File: src/rtl/pe_pkg.sv
// Shared PE types: unary op codes and the per-operand side info that travels
// from the variable generator to var_restore.
package pe_pkg;

  localparam int PE_MUL_BW = 16;
  localparam int PE_FRA_BW = 10;
  localparam int PE_XI_BW  = PE_MUL_BW - PE_FRA_BW;

  typedef enum logic [1:0] {
    UNO_GEMM = 2'b00,
    UNO_DIV  = 2'b01,
    UNO_EXP  = 2'b10,
    UNO_LOG  = 2'b11
  } uno_op_e;

  // An all-zero entry decodes as a plain gemm pass-through.
  typedef struct packed {
    uno_op_e                op;
    logic [4:0]             s;
    logic [PE_XI_BW-1:0]    xi;
    logic                   x_le0;
  } side_info_t;

endpackage

File: src/rtl/var_restore_if.sv
// Operand/result bus between the PE datapath and var_restore.
interface var_restore_if #(parameter int MUL_BW = 16);

  logic [1:0]               gemm_uno;
  logic signed [MUL_BW-1:0] x_i;
  logic                     x_vld_i;
  logic signed [MUL_BW-1:0] res_i;
  logic                     res_vld_i;
  logic                     err_clr_i;
  logic signed [MUL_BW-1:0] res_o;
  logic                     res_vld_o;
  logic                     ovf_o;
  logic                     full_o;
  logic [1:0]               err_o;

  modport master (
    output gemm_uno, x_i, x_vld_i, res_i, res_vld_i, err_clr_i,
    input  res_o, res_vld_o, ovf_o, full_o, err_o
  );

  modport slave (
    input  gemm_uno, x_i, x_vld_i, res_i, res_vld_i, err_clr_i,
    output res_o, res_vld_o, ovf_o, full_o, err_o
  );

endinterface

File: src/rtl/priority_enc_16.sv
// Leading-zero count of a 16-bit word; an all-zero word reports 16.
module priority_enc_16 (
  input  logic [15:0] din,
  output logic [4:0]  lz
);

  always_comb begin
    lz = 5'd16;
    for (int i = 0; i < 16; i++) begin
      if (din[i]) lz = 5'(15 - i);
    end
  end

endmodule

File: src/rtl/uno_side_fifo.sv
// Synchronous side-info FIFO; a push into a full FIFO survives only when a pop
// frees a slot in the same cycle, and a pop never sees a same-cycle push.
module uno_side_fifo #(
  parameter int  DEPTH = 4,
  parameter type T     = logic [7:0]
) (
  input  logic clk,
  input  logic rst_n,
  input  logic push,
  input  T     din,
  input  logic pop,
  output T     dout,
  output logic full,
  output logic empty,
  output logic drop,
  output logic under
);

  localparam int AW = $clog2(DEPTH);
  localparam logic [AW:0] FULL_CNT = DEPTH[AW:0];

  T            mem [DEPTH];
  logic [AW-1:0] wr_ptr, rd_ptr;
  logic [AW:0]   count;
  logic          do_push, do_pop;

  assign full    = (count == FULL_CNT);
  assign empty   = (count == '0);
  assign do_pop  = pop & ~empty;
  assign do_push = push & (~full | do_pop);
  assign drop    = push & full & ~do_pop;
  assign under   = pop & empty;
  assign dout    = mem[rd_ptr];

  always_ff @(posedge clk or negedge rst_n) begin
    if (!rst_n) begin
      wr_ptr <= '0;
      rd_ptr <= '0;
      count  <= '0;
    end else begin
      if (do_push) wr_ptr <= wr_ptr + AW'(1);
      if (do_pop)  rd_ptr <= rd_ptr + AW'(1);
      count <= count + {{AW{1'b0}}, do_push} - {{AW{1'b0}}, do_pop};
    end
  end

  always_ff @(posedge clk) begin
    if (do_push) mem[wr_ptr] <= din;
  end

endmodule

File: src/rtl/var_restore.sv
// Rescales polynomial results back to true div/exp/log values (base 2) using
// side info captured when the operand entered the generator.
module var_restore
  import pe_pkg::*;
#(
  parameter int INT_BW = 5,
  parameter int FRA_BW = 10,
  parameter int MUL_BW = 16,
  parameter int DEPTH  = 4
) (
  input logic           clk,
  input logic           rst_n,
  var_restore_if.slave  bus
);

  localparam int WIDE = MUL_BW + 16;
  localparam logic signed [WIDE-1:0] SAT_MAX = {{(WIDE-MUL_BW+1){1'b0}}, {(MUL_BW-1){1'b1}}};
  localparam logic signed [WIDE-1:0] SAT_MIN = {{(WIDE-MUL_BW+1){1'b1}}, {(MUL_BW-1){1'b0}}};

  // Result is {ovf, value}.
  function automatic logic [MUL_BW:0] saturate(input logic signed [WIDE-1:0] v);
    if (v > SAT_MAX) return {1'b1, SAT_MAX[MUL_BW-1:0]};
    if (v < SAT_MIN) return {1'b1, SAT_MIN[MUL_BW-1:0]};
    return {1'b0, v[MUL_BW-1:0]};
  endfunction

  // Any nonzero value shifted left by 16 or more is already out of range.
  function automatic logic [MUL_BW:0] shift_sat(input logic signed [MUL_BW-1:0] r,
                                                input logic signed [7:0]        k);
    logic signed [WIDE-1:0] w;
    logic [7:0]             amt;
    w = WIDE'(r);
    if (k < 8'sd0) begin
      amt = 8'(-k);
      return saturate(w >>> amt);
    end
    if (k >= 8'sd16) begin
      if (r == '0) return '0;
      return r[MUL_BW-1] ? {1'b1, SAT_MIN[MUL_BW-1:0]} : {1'b1, SAT_MAX[MUL_BW-1:0]};
    end
    return saturate(w <<< k[3:0]);
  endfunction

  logic [4:0]  lz;
  side_info_t  push_info, pop_info;
  logic        fifo_full, fifo_empty, fifo_drop, fifo_under;

  priority_enc_16 u_penc (
    .din (bus.x_i),
    .lz  (lz)
  );

  always_comb begin
    push_info.op    = uno_op_e'(bus.gemm_uno);
    push_info.s     = lz;
    push_info.xi    = bus.x_i[MUL_BW-1:FRA_BW];
    push_info.x_le0 = bus.x_i[MUL_BW-1] | (bus.x_i == '0);
  end

  uno_side_fifo #(.DEPTH(DEPTH), .T(side_info_t)) u_fifo (
    .clk   (clk),
    .rst_n (rst_n),
    .push  (bus.x_vld_i),
    .din   (push_info),
    .pop   (bus.res_vld_i),
    .dout  (pop_info),
    .full  (fifo_full),
    .empty (fifo_empty),
    .drop  (fifo_drop),
    .under (fifo_under)
  );

  assign bus.full_o = fifo_full;

  always_ff @(posedge clk or negedge rst_n) begin
    if (!rst_n) bus.err_o <= 2'b00;
    else        bus.err_o <= (bus.err_clr_i ? 2'b00 : bus.err_o) | {fifo_drop, fifo_under};
  end

  // Stage A: pop side info alongside the raw result; empty pops become gemm.
  logic                     vld_p0;
  logic signed [MUL_BW-1:0] res_p0;
  side_info_t               side_p0;

  always_ff @(posedge clk or negedge rst_n) begin
    if (!rst_n) vld_p0 <= 1'b0;
    else        vld_p0 <= bus.res_vld_i;
  end

  always_ff @(posedge clk) begin
    if (bus.res_vld_i) begin
      res_p0  <= bus.res_i;
      side_p0 <= fifo_empty ? '0 : pop_info;
    end
  end

  // Stage B: shift / offset and saturate.
  logic signed [7:0]      k_div, k_exp;
  logic signed [WIDE-1:0] log_sum;
  logic [MUL_BW:0]        stage_b;

  assign k_div   = 8'(side_p0.s) - 8'(INT_BW);
  assign k_exp   = 8'(signed'(side_p0.xi));
  assign log_sum = WIDE'(res_p0) + ((WIDE'(INT_BW) - WIDE'(side_p0.s)) <<< FRA_BW);

  always_comb begin
    stage_b = {1'b0, res_p0};
    case (side_p0.op)
      UNO_DIV: stage_b = side_p0.x_le0 ? {1'b1, SAT_MAX[MUL_BW-1:0]} : shift_sat(res_p0, k_div);
      UNO_EXP: stage_b = shift_sat(res_p0, k_exp);
      UNO_LOG: stage_b = side_p0.x_le0 ? {1'b1, SAT_MIN[MUL_BW-1:0]} : saturate(log_sum);
      default: stage_b = {1'b0, res_p0};
    endcase
  end

  always_ff @(posedge clk or negedge rst_n) begin
    if (!rst_n) begin
      bus.res_vld_o <= 1'b0;
      bus.res_o     <= '0;
      bus.ovf_o     <= 1'b0;
    end else begin
      bus.res_vld_o <= vld_p0;
      if (vld_p0) {bus.ovf_o, bus.res_o} <= stage_b;
    end
  end

endmodule
File: src/flat_wrapper.sv
// flat-port wrapper written by rule: the top's interface ports become plain ports
module var_restore_flat import pe_pkg::*;
#(
  parameter int INT_BW = 5,
  parameter int FRA_BW = 10,
  parameter int MUL_BW = 16,
  parameter int DEPTH  = 4
)
  (clk, rst_n, bus_gemm_uno, bus_x_i, bus_x_vld_i, bus_res_i, bus_res_vld_i, bus_err_clr_i, bus_res_o, bus_res_vld_o, bus_ovf_o, bus_full_o, bus_err_o);
  var_restore_if #(.MUL_BW(MUL_BW)) bus_i ();
  input logic clk;
  input logic rst_n;
  input wire logic [$bits(bus_i.gemm_uno)-1:0] bus_gemm_uno;
  input wire logic [$bits(bus_i.x_i)-1:0] bus_x_i;
  input wire logic [$bits(bus_i.x_vld_i)-1:0] bus_x_vld_i;
  input wire logic [$bits(bus_i.res_i)-1:0] bus_res_i;
  input wire logic [$bits(bus_i.res_vld_i)-1:0] bus_res_vld_i;
  input wire logic [$bits(bus_i.err_clr_i)-1:0] bus_err_clr_i;
  output wire logic [$bits(bus_i.res_o)-1:0] bus_res_o;
  output wire logic [$bits(bus_i.res_vld_o)-1:0] bus_res_vld_o;
  output wire logic [$bits(bus_i.ovf_o)-1:0] bus_ovf_o;
  output wire logic [$bits(bus_i.full_o)-1:0] bus_full_o;
  output wire logic [$bits(bus_i.err_o)-1:0] bus_err_o;
  assign bus_i.gemm_uno = bus_gemm_uno;
  assign bus_i.x_i = bus_x_i;
  assign bus_i.x_vld_i = bus_x_vld_i;
  assign bus_i.res_i = bus_res_i;
  assign bus_i.res_vld_i = bus_res_vld_i;
  assign bus_i.err_clr_i = bus_err_clr_i;
  assign bus_res_o = bus_i.res_o;
  assign bus_res_vld_o = bus_i.res_vld_o;
  assign bus_ovf_o = bus_i.ovf_o;
  assign bus_full_o = bus_i.full_o;
  assign bus_err_o = bus_i.err_o;
  var_restore #(.INT_BW(INT_BW), .FRA_BW(FRA_BW), .MUL_BW(MUL_BW), .DEPTH(DEPTH)) u_core (.clk(clk), .rst_n(rst_n), .bus(bus_i));
endmodule
File: config.mk
export PLATFORM = asap7
export DESIGN_NAME = var_restore_flat
export DESIGN_NICKNAME = d
export VERILOG_FILES = /design/src/rtl/pe_pkg.sv /design/src/rtl/var_restore_if.sv /design/src/rtl/priority_enc_16.sv /design/src/rtl/uno_side_fifo.sv /design/src/rtl/var_restore.sv /design/src/flat_wrapper.sv
export SDC_FILE = /design/constraint.sdc
export NUM_CORES = 1
export LEC_CHECK = 0
export ABC_CLOCK_PERIOD_IN_PS = 530
export BUFFER_PORTS_ARGS = -buffer_cell BUFx2_ASAP7_75t_R
export CORE_UTILIZATION = 55
export CORNER = BC
export CTS_CLUSTER_DIAMETER = 8
export CTS_CLUSTER_SIZE = 28
export DETAILED_ROUTE_END_ITERATION = 10
export HOLD_SLACK_MARGIN = 8.0
export PLACE_DENSITY_LB_ADDON = 0.1
export SLEW_MARGIN = 0
export SYNTH_ARGS = -nofsm -noshare
export SYNTH_HDL_FRONTEND = slang
export SYNTH_SLANG_ARGS = --single-unit
File: constraint.sdc
# times in ps, capacitances in fF
create_clock -name clk -period 530 [get_ports clk]
set_input_delay 106 -clock clk [delete_from_list [all_inputs] [get_ports clk]]
set_output_delay 106 -clock clk [all_outputs]
set_load 1 [all_outputs]
Yosys cells after proc, flatten, opt, wreduce, memory -nomap -nowiden
Memory sizes are Yosys's and may differ from the RTL's. A register that Yosys moved wholly into a read port is not among the register bits.
Cells that the tools add are included.
{ "word_totals": {"register_bits": 44, "ram_bits": 56, "input_bits": 39, "out_inout_bits": 21, "word_cells": 164, "n_memories": 1} }
{ "mem_list": {"columns": ["memory", "words", "width", "rd", "rd_clocked_by_memory_dff", "write_ports", "line", "rtl"], "rows": [
  ["u_core.u_fifo.mem", 4, 14, 1, 1, 1, "uno_side_fifo.sv:22", "T mem [DEPTH];"]
]} }
{ "classes": {"add_sub_neg": 9, "order_cmp": 14, "n_eq_ne": 4, "shifts": 4, "muxes": 109, "n_bitwise": 11, "n_reduce_logical": 3} }
{ "op_table": {"columns": ["operator", "count"], "rows": [
  ["17-bit 2-to-1 mux", 34],
  ["32-bit by 16-bit > comparator with 1-bit output, second input constant", 5],
  ["32-bit by 16-bit less-than comparator with 1-bit output, second input constant", 5],
  ["5-bit 2-to-1 mux", 16],
  ["16-bit by 4-bit <<< shifter with 32-bit output", 2],
  ["16-bit by 8-bit >>> shifter with 32-bit output", 2],
  ["1-bit 2-to-1 mux", 56],
  ["17-bit case mux with 3 select lines", 1],
  ["16-bit zero test", 2],
  ["16-bit by 16-bit adder with 17-bit output", 1],
  ["16-bit 2-to-1 mux", 1],
  ["8-bit by 6-bit greater-or-equal comparator with 1-bit output, second input constant", 1],
  ["8-bit by 1-bit less-than comparator with 1-bit output, second input constant", 1],
  ["6-bit negation with 8-bit output", 1],
  ["8-bit negation", 1],
  ["6-bit greater-or-equal comparator, second input constant", 1],
  ["6-bit by 1-bit less-than comparator with 1-bit output, second input constant", 1],
  ["3-bit by 5-bit subtractor with 6-bit output, first input constant", 1],
  ["5-bit by 3-bit subtractor with 6-bit output, second input constant", 1],
  ["1-bit AND", 5],
  ["2-bit by 1-bit adder with 2-bit output, second input constant", 2],
  ["2-bit == test, second input constant", 2],
  ["3-bit by 1-bit adder with 3-bit output", 1],
  ["3-bit == test, second input constant", 1],
  ["other kinds (7)", 10]
]} }

Longest topological paths before layout
Gate-level depths: netlist of the first run.
{ "depth": {"ltp_word": 20, "depth_mapped": 18, "depth_no_buf": 16} }

By module
From an unflattened synthesis of the first run, not the netlist that was laid out.
{ "hier_totals": {"cells_unflattened": 1420, "hier_area_um2": 161.474} }
{ "modules_own_cells": {"columns": ["mod", "n_inst", "cells_each", "area_per_inst_um2", "seq_area_each_um2"], "rows": [
  ["var_restore", 1, 1050, 113.724, 16.709],
  ["uno_side_fifo", 1, 334, 44.644, 18.983],
  ["priority_enc_16", 1, 36, 3.106, 0.000]
]} }

Worst setup path after synthesis of the first run
OpenSTA, ideal clock, no wires.
{ "synth_timing": {"kind": "reg-to-reg", "from": "register u_core.side_p0[8] (netlist name)", "to": "register u_core.bus.res_o[11] (netlist name)", "setup_time_ps": 5.3, "arrival_time_ps": 394.9, "required_ps": 524.7, "slack_ps": 129.8, "stages_incl_launch_ff": 17, "path_buffers": 2, "synth_period_minus_slack_ps": 400.2, "path_cell_list": "DFFHQNx1 BUFx2 BUFx2 XNOR2x2 INVx1 FAx1 FAx1 INVx1 FAx1 INVx1 AND3x1 AND3x1 OR2x2 AO221x1 OR3x1 AO21x1 OA22x2"} }
{ "synth_via": {"elab_chain_len": 18, "word_cells_on_any_way": 58, "cone_classes": "add/sub: 4; order compare: 8; shift: 2; mux: 44"} }
{ "synth_rtl": {"columns": ["item", "line", "rtl"], "rows": [
  ["5-bit by 3-bit subtractor with 6-bit output", "var_restore.sv:102", "assign k_div = 8'(side_p0.s) - 8'(INT_BW);"],
  ["8-bit negation", "var_restore.sv:34", "amt = 8'(-k);"],
  ["16-bit by 8-bit >>> shifter with 32-bit output", "var_restore.sv:35", "return saturate(w >>> amt);"],
  ["32-bit by 16-bit less-than comparator with 1-bit output", "var_restore.sv:23", "if (v < SAT_MIN) return {1'b1, SAT_MIN[MUL_BW-1:0]};"],
  ["1-bit 2-to-1 mux (2 in series)", "var_restore.sv:23", null],
  ["1-bit 2-to-1 mux", "var_restore.sv:33", "if (k < 8'sd0) begin"],
  ["1-bit 2-to-1 mux", "var_restore.sv:108", "case (side_p0.op)"],
  ["17-bit 2-to-1 mux", "var_restore.sv:24", "return {1'b0, v[MUL_BW-1:0]};"],
  ["17-bit 2-to-1 mux", "var_restore.sv:23", null],
  ["17-bit 2-to-1 mux", "var_restore.sv:33", null],
  ["17-bit 2-to-1 mux", "var_restore.sv:38", "if (r == '0) return '0;"],
  ["17-bit 2-to-1 mux", "var_restore.sv:39", "return r[MUL_BW-1] ? {1'b1, SAT_MIN[MUL_BW-1:0]} : {1'b1, SAT_MAX[MUL_BW-1:0]};"],
  ["17-bit 2-to-1 mux", "var_restore.sv:37", "if (k >= 8'sd16) begin"],
  ["17-bit 2-to-1 mux", "var_restore.sv:41", "return saturate(w <<< k[3:0]);"],
  ["17-bit 2-to-1 mux", "var_restore.sv:37", null],
  ["17-bit 2-to-1 mux", "var_restore.sv:109", "UNO_DIV: stage_b = side_p0.x_le0 ? {1'b1, SAT_MAX[MUL_BW-1:0]} : shift_sat(res_p0, k_div);"],
  ["17-bit case mux with 3 select lines (*)", "var_restore.sv:108", null]
]} }
Every way passes the cells marked *; elsewhere a longest branch is shown, timed or not. The select of a mux whose other input is x is not followed.
A chain may end at the register's enable or synchronous reset.

Worst setup path after layout of the first run
{ "layout_timing": {"from": "register u_core.res_p0[10]", "to": "register u_core.bus.res_o[11] (netlist name)"} }
{ "layout_via": {"elab_chain_len": 16, "word_cells_on_any_way": 90, "cone_classes": "add/sub: 1; order compare: 10; shift: 4; mux: 74; reduce/logical: 1"} }
{ "layout_rtl": {"columns": ["item", "line", "rtl"], "rows": [
  ["from (decl)", "var_restore.sv:82", "logic signed [MUL_BW-1:0] res_p0;"],
  ["from (signal assigned)", "var_restore.sv:92", "res_p0 <= bus.res_i;"],
  ["16-bit by 8-bit >>> shifter with 32-bit output", "var_restore.sv:35", null],
  ["32-bit by 16-bit less-than comparator with 1-bit output", "var_restore.sv:23", null],
  ["1-bit 2-to-1 mux (2 in series)", "var_restore.sv:23", null],
  ["1-bit 2-to-1 mux", "var_restore.sv:33", null],
  ["1-bit 2-to-1 mux", "var_restore.sv:108", null],
  ["17-bit 2-to-1 mux", "var_restore.sv:24", null],
  ["17-bit 2-to-1 mux", "var_restore.sv:23", null],
  ["17-bit 2-to-1 mux", "var_restore.sv:33", null],
  ["17-bit 2-to-1 mux", "var_restore.sv:38", null],
  ["17-bit 2-to-1 mux", "var_restore.sv:39", null],
  ["17-bit 2-to-1 mux", "var_restore.sv:37", null],
  ["17-bit 2-to-1 mux", "var_restore.sv:41", null],
  ["17-bit 2-to-1 mux", "var_restore.sv:37", null],
  ["17-bit 2-to-1 mux", "var_restore.sv:109", null],
  ["17-bit case mux with 3 select lines (*)", "var_restore.sv:108", null]
]} }
Marked as above.

==> results.toml, run 1 <==
[place]
hpwl_um = 2850
placed_area_sq_um = 155
dp_slack_ps = 117
place_congestion = 0.626
io_buffers = 59
dp_cells = 1469

[job]
cap_violations = 0

[layout]
drive_gt1_share_pct = 35.5
stdcell_area_sq_um = 161
fin_nets = 1410
fin_util_pct = 58.9
fillCellCount = 1564
diodes = 0
layout_common_cells = "AO21x1 (194), INVx1 (110), OA211x2 (106)"
instances_no_fill = 1501
final_common_cell = "AO21x1"
syn_to_final_growth_pct = 5.05
regArea_sq_um = 35.7
multiInputGateArea_sq_um = 104

[timing]
setup_viol = 0
grt_setup_unrepaired = "false"
finalHoldViolCount = 0
fin_ws_ps = 105
max-slew-margin-rel_pct = 44.2
clock.fmax_mhz = 2360
layout_min_cycle_time_ps = 425
drv_slew = 0
finalSetupTns_ps = 0
clock-skew-final_ps = 5.12
tightest_slew_ps = 179
finalCritPeriodShare_pct = 80.1

[critical_path]
arrival_ps = 480
startpoint_type = "flop"
critical_path_class = "reg2reg"
cp.required_ps = 586
worstSetupEndpointType = "flop"
r2r_slack_ps = 105
r2r_cells = 16
critPathMaxFanout = 11
reg2reg_to = "u_core.bus.res_o[11]$_DFFE_PN0P_"
rr_startpoint = "u_core.res_p0[10]$_DFFE_PP_"

[min_path]
hold_path_class = "reg2reg"
min_from = "u_core.u_fifo.mem[3][7]$_DFFE_PP_"
holdPathEnd = "u_core.u_fifo.mem[3][7]$_DFFE_PP_"
min_delay_path_depth = 1

[global_routing]
grt_use_total_pct = 13.1
busiest_layer = "M2"
grt_use_m3_pct = 27.1
grt_pass1_vias = 10800
grt_overflow = 0
grt_max_degree = 52
grtUsagem4_pct = 2.89
gr-usage-m2_pct = 31.6
grt_pass1_wl_um = 5850

[cts]
htree_levels = 4
cts.sinks = 114
clk_pin_slew_ps = 12
cts_tree = "built"
hold_buffers = 0
postCtsSetupBuffers = 0
cts-root-buf = "BUFx4"
insertion_delay_ps = 64
clk_path_buf_depth = 2
cts_resized = 0
cts_made_buffers = 17

[synthesis]
synth_area_per_cell_sq_um = 0.113
syn_area_sq_um = 153
synth_comb_area_leader = "compound AO/OA/AOI/OAI gates"
yosysWarningCount = 1
ys_async_sr_fraction_pct = 24.6
synth_top_flop_cell = "DFFHQNx1"
synthXorXnorAreaFrac_pct = 1.99
ys_ff_latch = 114
ys_types = 46
yosysSeqAreaShare_pct = 23.3
yosys.area_share.simple_pct = 27.1
synth_adder_area_share_pct = 0.750
syn_inst = 1360
synth_compound_area_share_pct = 37.8

[floorplanning]
dieArea_sq_um = 350
io_pins = 60
die_y_um = 18.7
start_util_pct = 56.0
core_area_sq_um = 274
fp-row-count = 61
die_w_um = 18.7

[drt]
wirelength_um = 3850
drc = 0
viasPerCell = 8.49
wire_per_inst_um = 2.57
dr.pass1.iters = 4
vias = 12700
ant_nets = 0
first_iter_violations = 460

[power_and_ir_drop]
vdd_drop_max_uv = 9940
powerDensity_nw_per_um2 = 21500
leakage_nw = 98.0

[run_status]
outcome = "complete, no violations"
-- synth_stat cells (13+ instances only) --
library cell / count / area (sq um)
AND3x1: 40 / 3.50
OR4x1: 16 / 1.63
NAND2x1: 75 / 6.56
AOI21x1: 14 / 1.63
OA21x2: 101 / 10.3
DFFHQNx1: 86 / 25.1
OAI21x1: 16 / 1.87
AO22x1: 23 / 3.02
XNOR2x2: 17 / 2.73
INVx1: 110 / 4.81
AO21x1: 194 / 17.0
NOR2x1: 93 / 8.14
OR3x1: 75 / 6.56
OR2x2: 46 / 4.02
BUFx2: 112 / 8.16
OAI22x1: 17 / 2.48
OA211x2: 106 / 12.4
DFFASRHQNx1: 28 / 10.6
AO221x1: 13 / 1.90
AND4x1: 21 / 2.14
AND2x2: 77 / 6.74
-- how the worst max path moves through the flow --
stage | startpoint | to | slack [ps] | depth (start not counted)
global placement | u_core.res_p0[10]$_DFFE_PP_ | u_core.bus.res_o[11]$_DFFE_PN0P_ | 116 | 16
floorplan | u_core.side_p0[8]$_SDFFCE_PP0P_ | u_core.bus.res_o[11]$_DFFE_PN0P_ | 130 | 16
detailed placement | u_core.res_p0[10]$_DFFE_PP_ | u_core.bus.res_o[11]$_DFFE_PN0P_ | 117 | 16
CTS | u_core.res_p0[10]$_DFFE_PP_ | u_core.bus.res_o[11]$_DFFE_PN0P_ | 112 | 16
global route | u_core.res_p0[10]$_DFFE_PP_ | u_core.bus.res_o[11]$_DFFE_PN0P_ | 92 | 16
finish | u_core.res_p0[10]$_DFFE_PP_ | u_core.bus.res_o[11]$_DFFE_PN0P_ | 105 | 16
-- state kept, by name, summed over array words and instances, names as in the netlist --
name / cells
u_core.bus.res_o: 16
u_core.side_p0: 8
u_core.u_fifo.count: 3
u_core.u_fifo.rd_ptr: 2
u_core.res_p0: 16
u_core.bus.ovf_o: 1
u_core.bus.res_vld_o: 1
u_core.u_fifo.wr_ptr: 2
u_core.bus.err_o: 2
u_core.k_exp: 6
u_core.u_fifo.mem: 56
u_core.vld_p0: 1
-- final cells by class --
cell class              instances  area share, %
multi-input cells            1015           64.4
flip-flops and latches        114           22.1
repair buffers                 79           3.79
inverters                     111           3.02
clock buffers                  19           2.28
well taps                     122           2.21
clock inverters                13           1.43
tie cells                      28          0.760
-- report_power, final --
group	leakage [nW]	switching, W	internal, W	total, W
sequential	16.8	0.000150	0.000543	0.000693
combinational	76.5	0.00119	0.00119	0.00238
clock	4.67	0.000180	0.000215	0.000394
-- logic make-up (layout without fill, tap and decap cells) --
kind of cell | Yosys count | count (layout)
buf+inv | 230 | 222
simple gates | 460 | 460
other cells | 1 | 28
fa+ha+maj | 6 | 6
compound gates | 530 | 530
xor+xnor | 19 | 19
flops | 114 | 114
-- layer usage --
layer  part of all wire [%]  routed length, um
M7                        0                  0
M6                        0                  0
M5                      1.7                 66
M4                       12                456
M3                       50               1920
M2                       37               1410
-- metrics by stage --
step | hold slack (ps) | total power, W
after global routing | 36.4 | 0.00357
after floorplan | 33.7 | 0.00286
final | 35.4 | 0.00347
after CTS | 35.3 | 0.00344
after detailed placement | 35.1 | 0.00305
after global placement | 34.5 | 0.00305
-- critical path: stages, from the launching register on --
cell	delay [ps]
DFFHQNx1	70
INVx1	33
NAND2x1	25
FAx1	20
INVx1	15
FAx1	19
FAx1	23
INVx1	13
FAx1	26
INVx1	16
AND3x1	19
AND3x1	22
OR2x2	27
AO221x1	25
OR3x1	21
AO21x1	18
OA22x2	19
No activity file was read; power rests on OpenSTA's default activity.
==> run 2, diff against run 1 <==
- ABC_CLOCK_PERIOD_IN_PS: 530 -> 430
- clock period: 530 -> 430 ps (I/O delays scaled with it)
==> results.toml, run 2 (same netlist as run 1, synthesis figures left out) <==
[place]
hpwl_um = 2910
dp_slack_ps = 55.0
io_buffers = 59
placed_area_sq_um = 156
place_congestion = 0.627

[drt]
m3_length_um = 1960
wl_m2_um = 1410
wire_per_inst_um = 2.59
wl_m4_um = 455
vias = 12700
first_iter_violations = 354
ant_nets = 0
dr.pass1.iters = 5
viasPerCell = 8.41
topRoutingLayerUsed = "M5"
wirelength_um = 3910
drc = 0

[floorplanning]
dieArea_sq_um = 350
io_pins = 60
die_y_um = 18.7
core_area_sq_um = 274
die_w_um = 18.7
start_util_pct = 56.0
fp-row-count = 61

[layout]
top_regs = "u_core.u_fifo.mem x56, u_core.bus.res_o x16, u_core.res_p0 x16"
stdcell_area_sq_um = 162
largest_reg_flops = 56
drive_gt1_share_pct = 35.9
layout_common_cells = "AO21x1 (194), INVx1 (110), OA211x2 (106)"
fillCellCount = 1596
diodes = 0
syn_to_final_growth_pct = 5.70
final_common_cell = "AO21x1"
fin_nets = 1420
regMostFlops = "u_core.u_fifo.mem"

[cts]
insertion_delay_ps = 66
htree_levels = 4
cts_tree = "built"
cts.sinks = 114
cts-root-buf = "BUFx4"
cts_resized = 0
cts_made_buffers = 17
hold_buffers = 0
clk_path_buf_depth = 2
postCtsSetupBuffers = 0
clk_pin_slew_ps = 14

[power_and_ir_drop]
power_frac_seq_pct = 19.6
power_frac_clock_pct = 11.9
total_power_w = 0.00431
p_switching_w = 0.00187
powerDensity_nw_per_um2 = 26600
intPower_w = 0.00245
leakage_nw = 99.4
vdd_drop_max_uv = 11000
switching_share_pct = 43.3
p_comb_share_pct = 68.4

[critical_path]
worstSetupEndpointType = "flop"
cp.required_ps = 476
max_stage_delay_ps = 67
critPathMaxFanout = 20
crit_chain = "INVx1 > OA211x2 > OR3x1 > OA211x2 > OR5x1 > OR3x1 > NAND2x1 > AND4x1 > OR5x1 > OA211x2"
reg2reg_to = "u_core.bus.res_o[10]$_DFFE_PN0P_"
critical_path_class = "reg2reg"
r2r_cells = 10
critPathMostFrequentCell = "OA211x2"
slowest_stage = "DFFHQNx1"
r2r_slack_ps = 45
arrival_ps = 431
startpoint_type = "flop"
rr_startpoint = "u_core.side_p0[7]$_SDFFCE_PP0P_"

[timing]
max-slew-margin-rel_pct = 45.8
drv_slew = 0
setup_viol = 0
clock.fmax_mhz = 2600
finalSetupTns_ps = 0
fin_ws_ps = 44.7
grt_setup_unrepaired = "false"
finalHoldViolCount = 0
finalCritPeriodShare_pct = 89.6
tightest_slew_ps = 173
layout_min_cycle_time_ps = 385
clock-skew-final_ps = 7.19

[global_routing]
grt_max_degree = 52
grt_use_total_pct = 13.3
grt_pass1_vias = 10800
grt_pass1_wl_um = 5900
grt_overflow = 0

[job]
cap_violations = 0

[run_status]
outcome = "complete, no violations"

[min_path]
hold_path_class = "in2async"
==> run 2: layout make-up <==
class	count	area, sq um	share of cell area (%)
clock buffers	21	4.34	2.68
inverters	111	4.87	3.00
multi-input cells	1015	104	64.0
flip-flops and latches	114	35.7	22.0
tie cells	28	1.22	0.755
well taps	122	3.56	2.19
clock inverters	11	1.52	0.935
repair buffers	89	7.22	4.45
==> run 2: stage by stage <==
step	std cells	util [%]	hold WS, ps
after floorplan	1387	-	33.7
after global placement	1479	57.1	34.7
after detailed placement	1479	57.1	35.0
after CTS	1511	59.2	28.7
after global routing	1511	59.2	27.5
final	1511	59.2	28.4
==> run 2: worst max-delay path by stage <==
stage          cells after the start  slack [ps]                                to                             from
6_report                          10          45  u_core.bus.res_o[10]$_DFFE_PN0P_  u_core.side_p0[7]$_SDFFCE_PP0P_
5_1_grt                           15          41  u_core.bus.res_o[11]$_DFFE_PN0P_  u_core.side_p0[7]$_SDFFCE_PP0P_
4_1_cts                           10          52  u_core.bus.res_o[10]$_DFFE_PN0P_  u_core.side_p0[7]$_SDFFCE_PP0P_
3_5_place_dp                      10          55  u_core.bus.res_o[10]$_DFFE_PN0P_  u_core.side_p0[7]$_SDFFCE_PP0P_
3_3_place_gp                      10          60  u_core.bus.res_o[10]$_DFFE_PN0P_  u_core.side_p0[7]$_SDFFCE_PP0P_
2_1_floorplan                     16          30  u_core.bus.res_o[11]$_DFFE_PN0P_  u_core.side_p0[8]$_SDFFCE_PP0P_
==> run 2: metal layers <==
layer,up-vias,GRT usage [%]
M7,-,0
M6,0,0
M5,0,2.24
M4,72,3.09
M3,907,27.8
M2,6871,31.5
M1,4854,-
==> run 2: power groups by stage <==
| stage | combinational [W] | sequential [W] | clock, W |
|---|---|---|---|
| final | 0.00295 | 0.000847 | 0.000515 |
| after global routing | 0.00305 | 0.000858 | 0.000531 |
| after CTS | 0.00292 | 0.000847 | 0.000516 |
| after detailed placement | 0.00291 | 0.000859 | 0 |
| after global placement | 0.00291 | 0.000857 | 0 |
| after floorplan | 0.00276 | 0.000772 | 0 |
==> run 2: worst max-delay path: cells and delay by family (launching register included) <==
kind / cells / cell delay [ps]
AO/OA/AOI/OAI: 3 / 97
flip-flops: 1 / 67
buffers and inverters: 1 / 54
AND/OR/NAND/NOR: 6 / 149
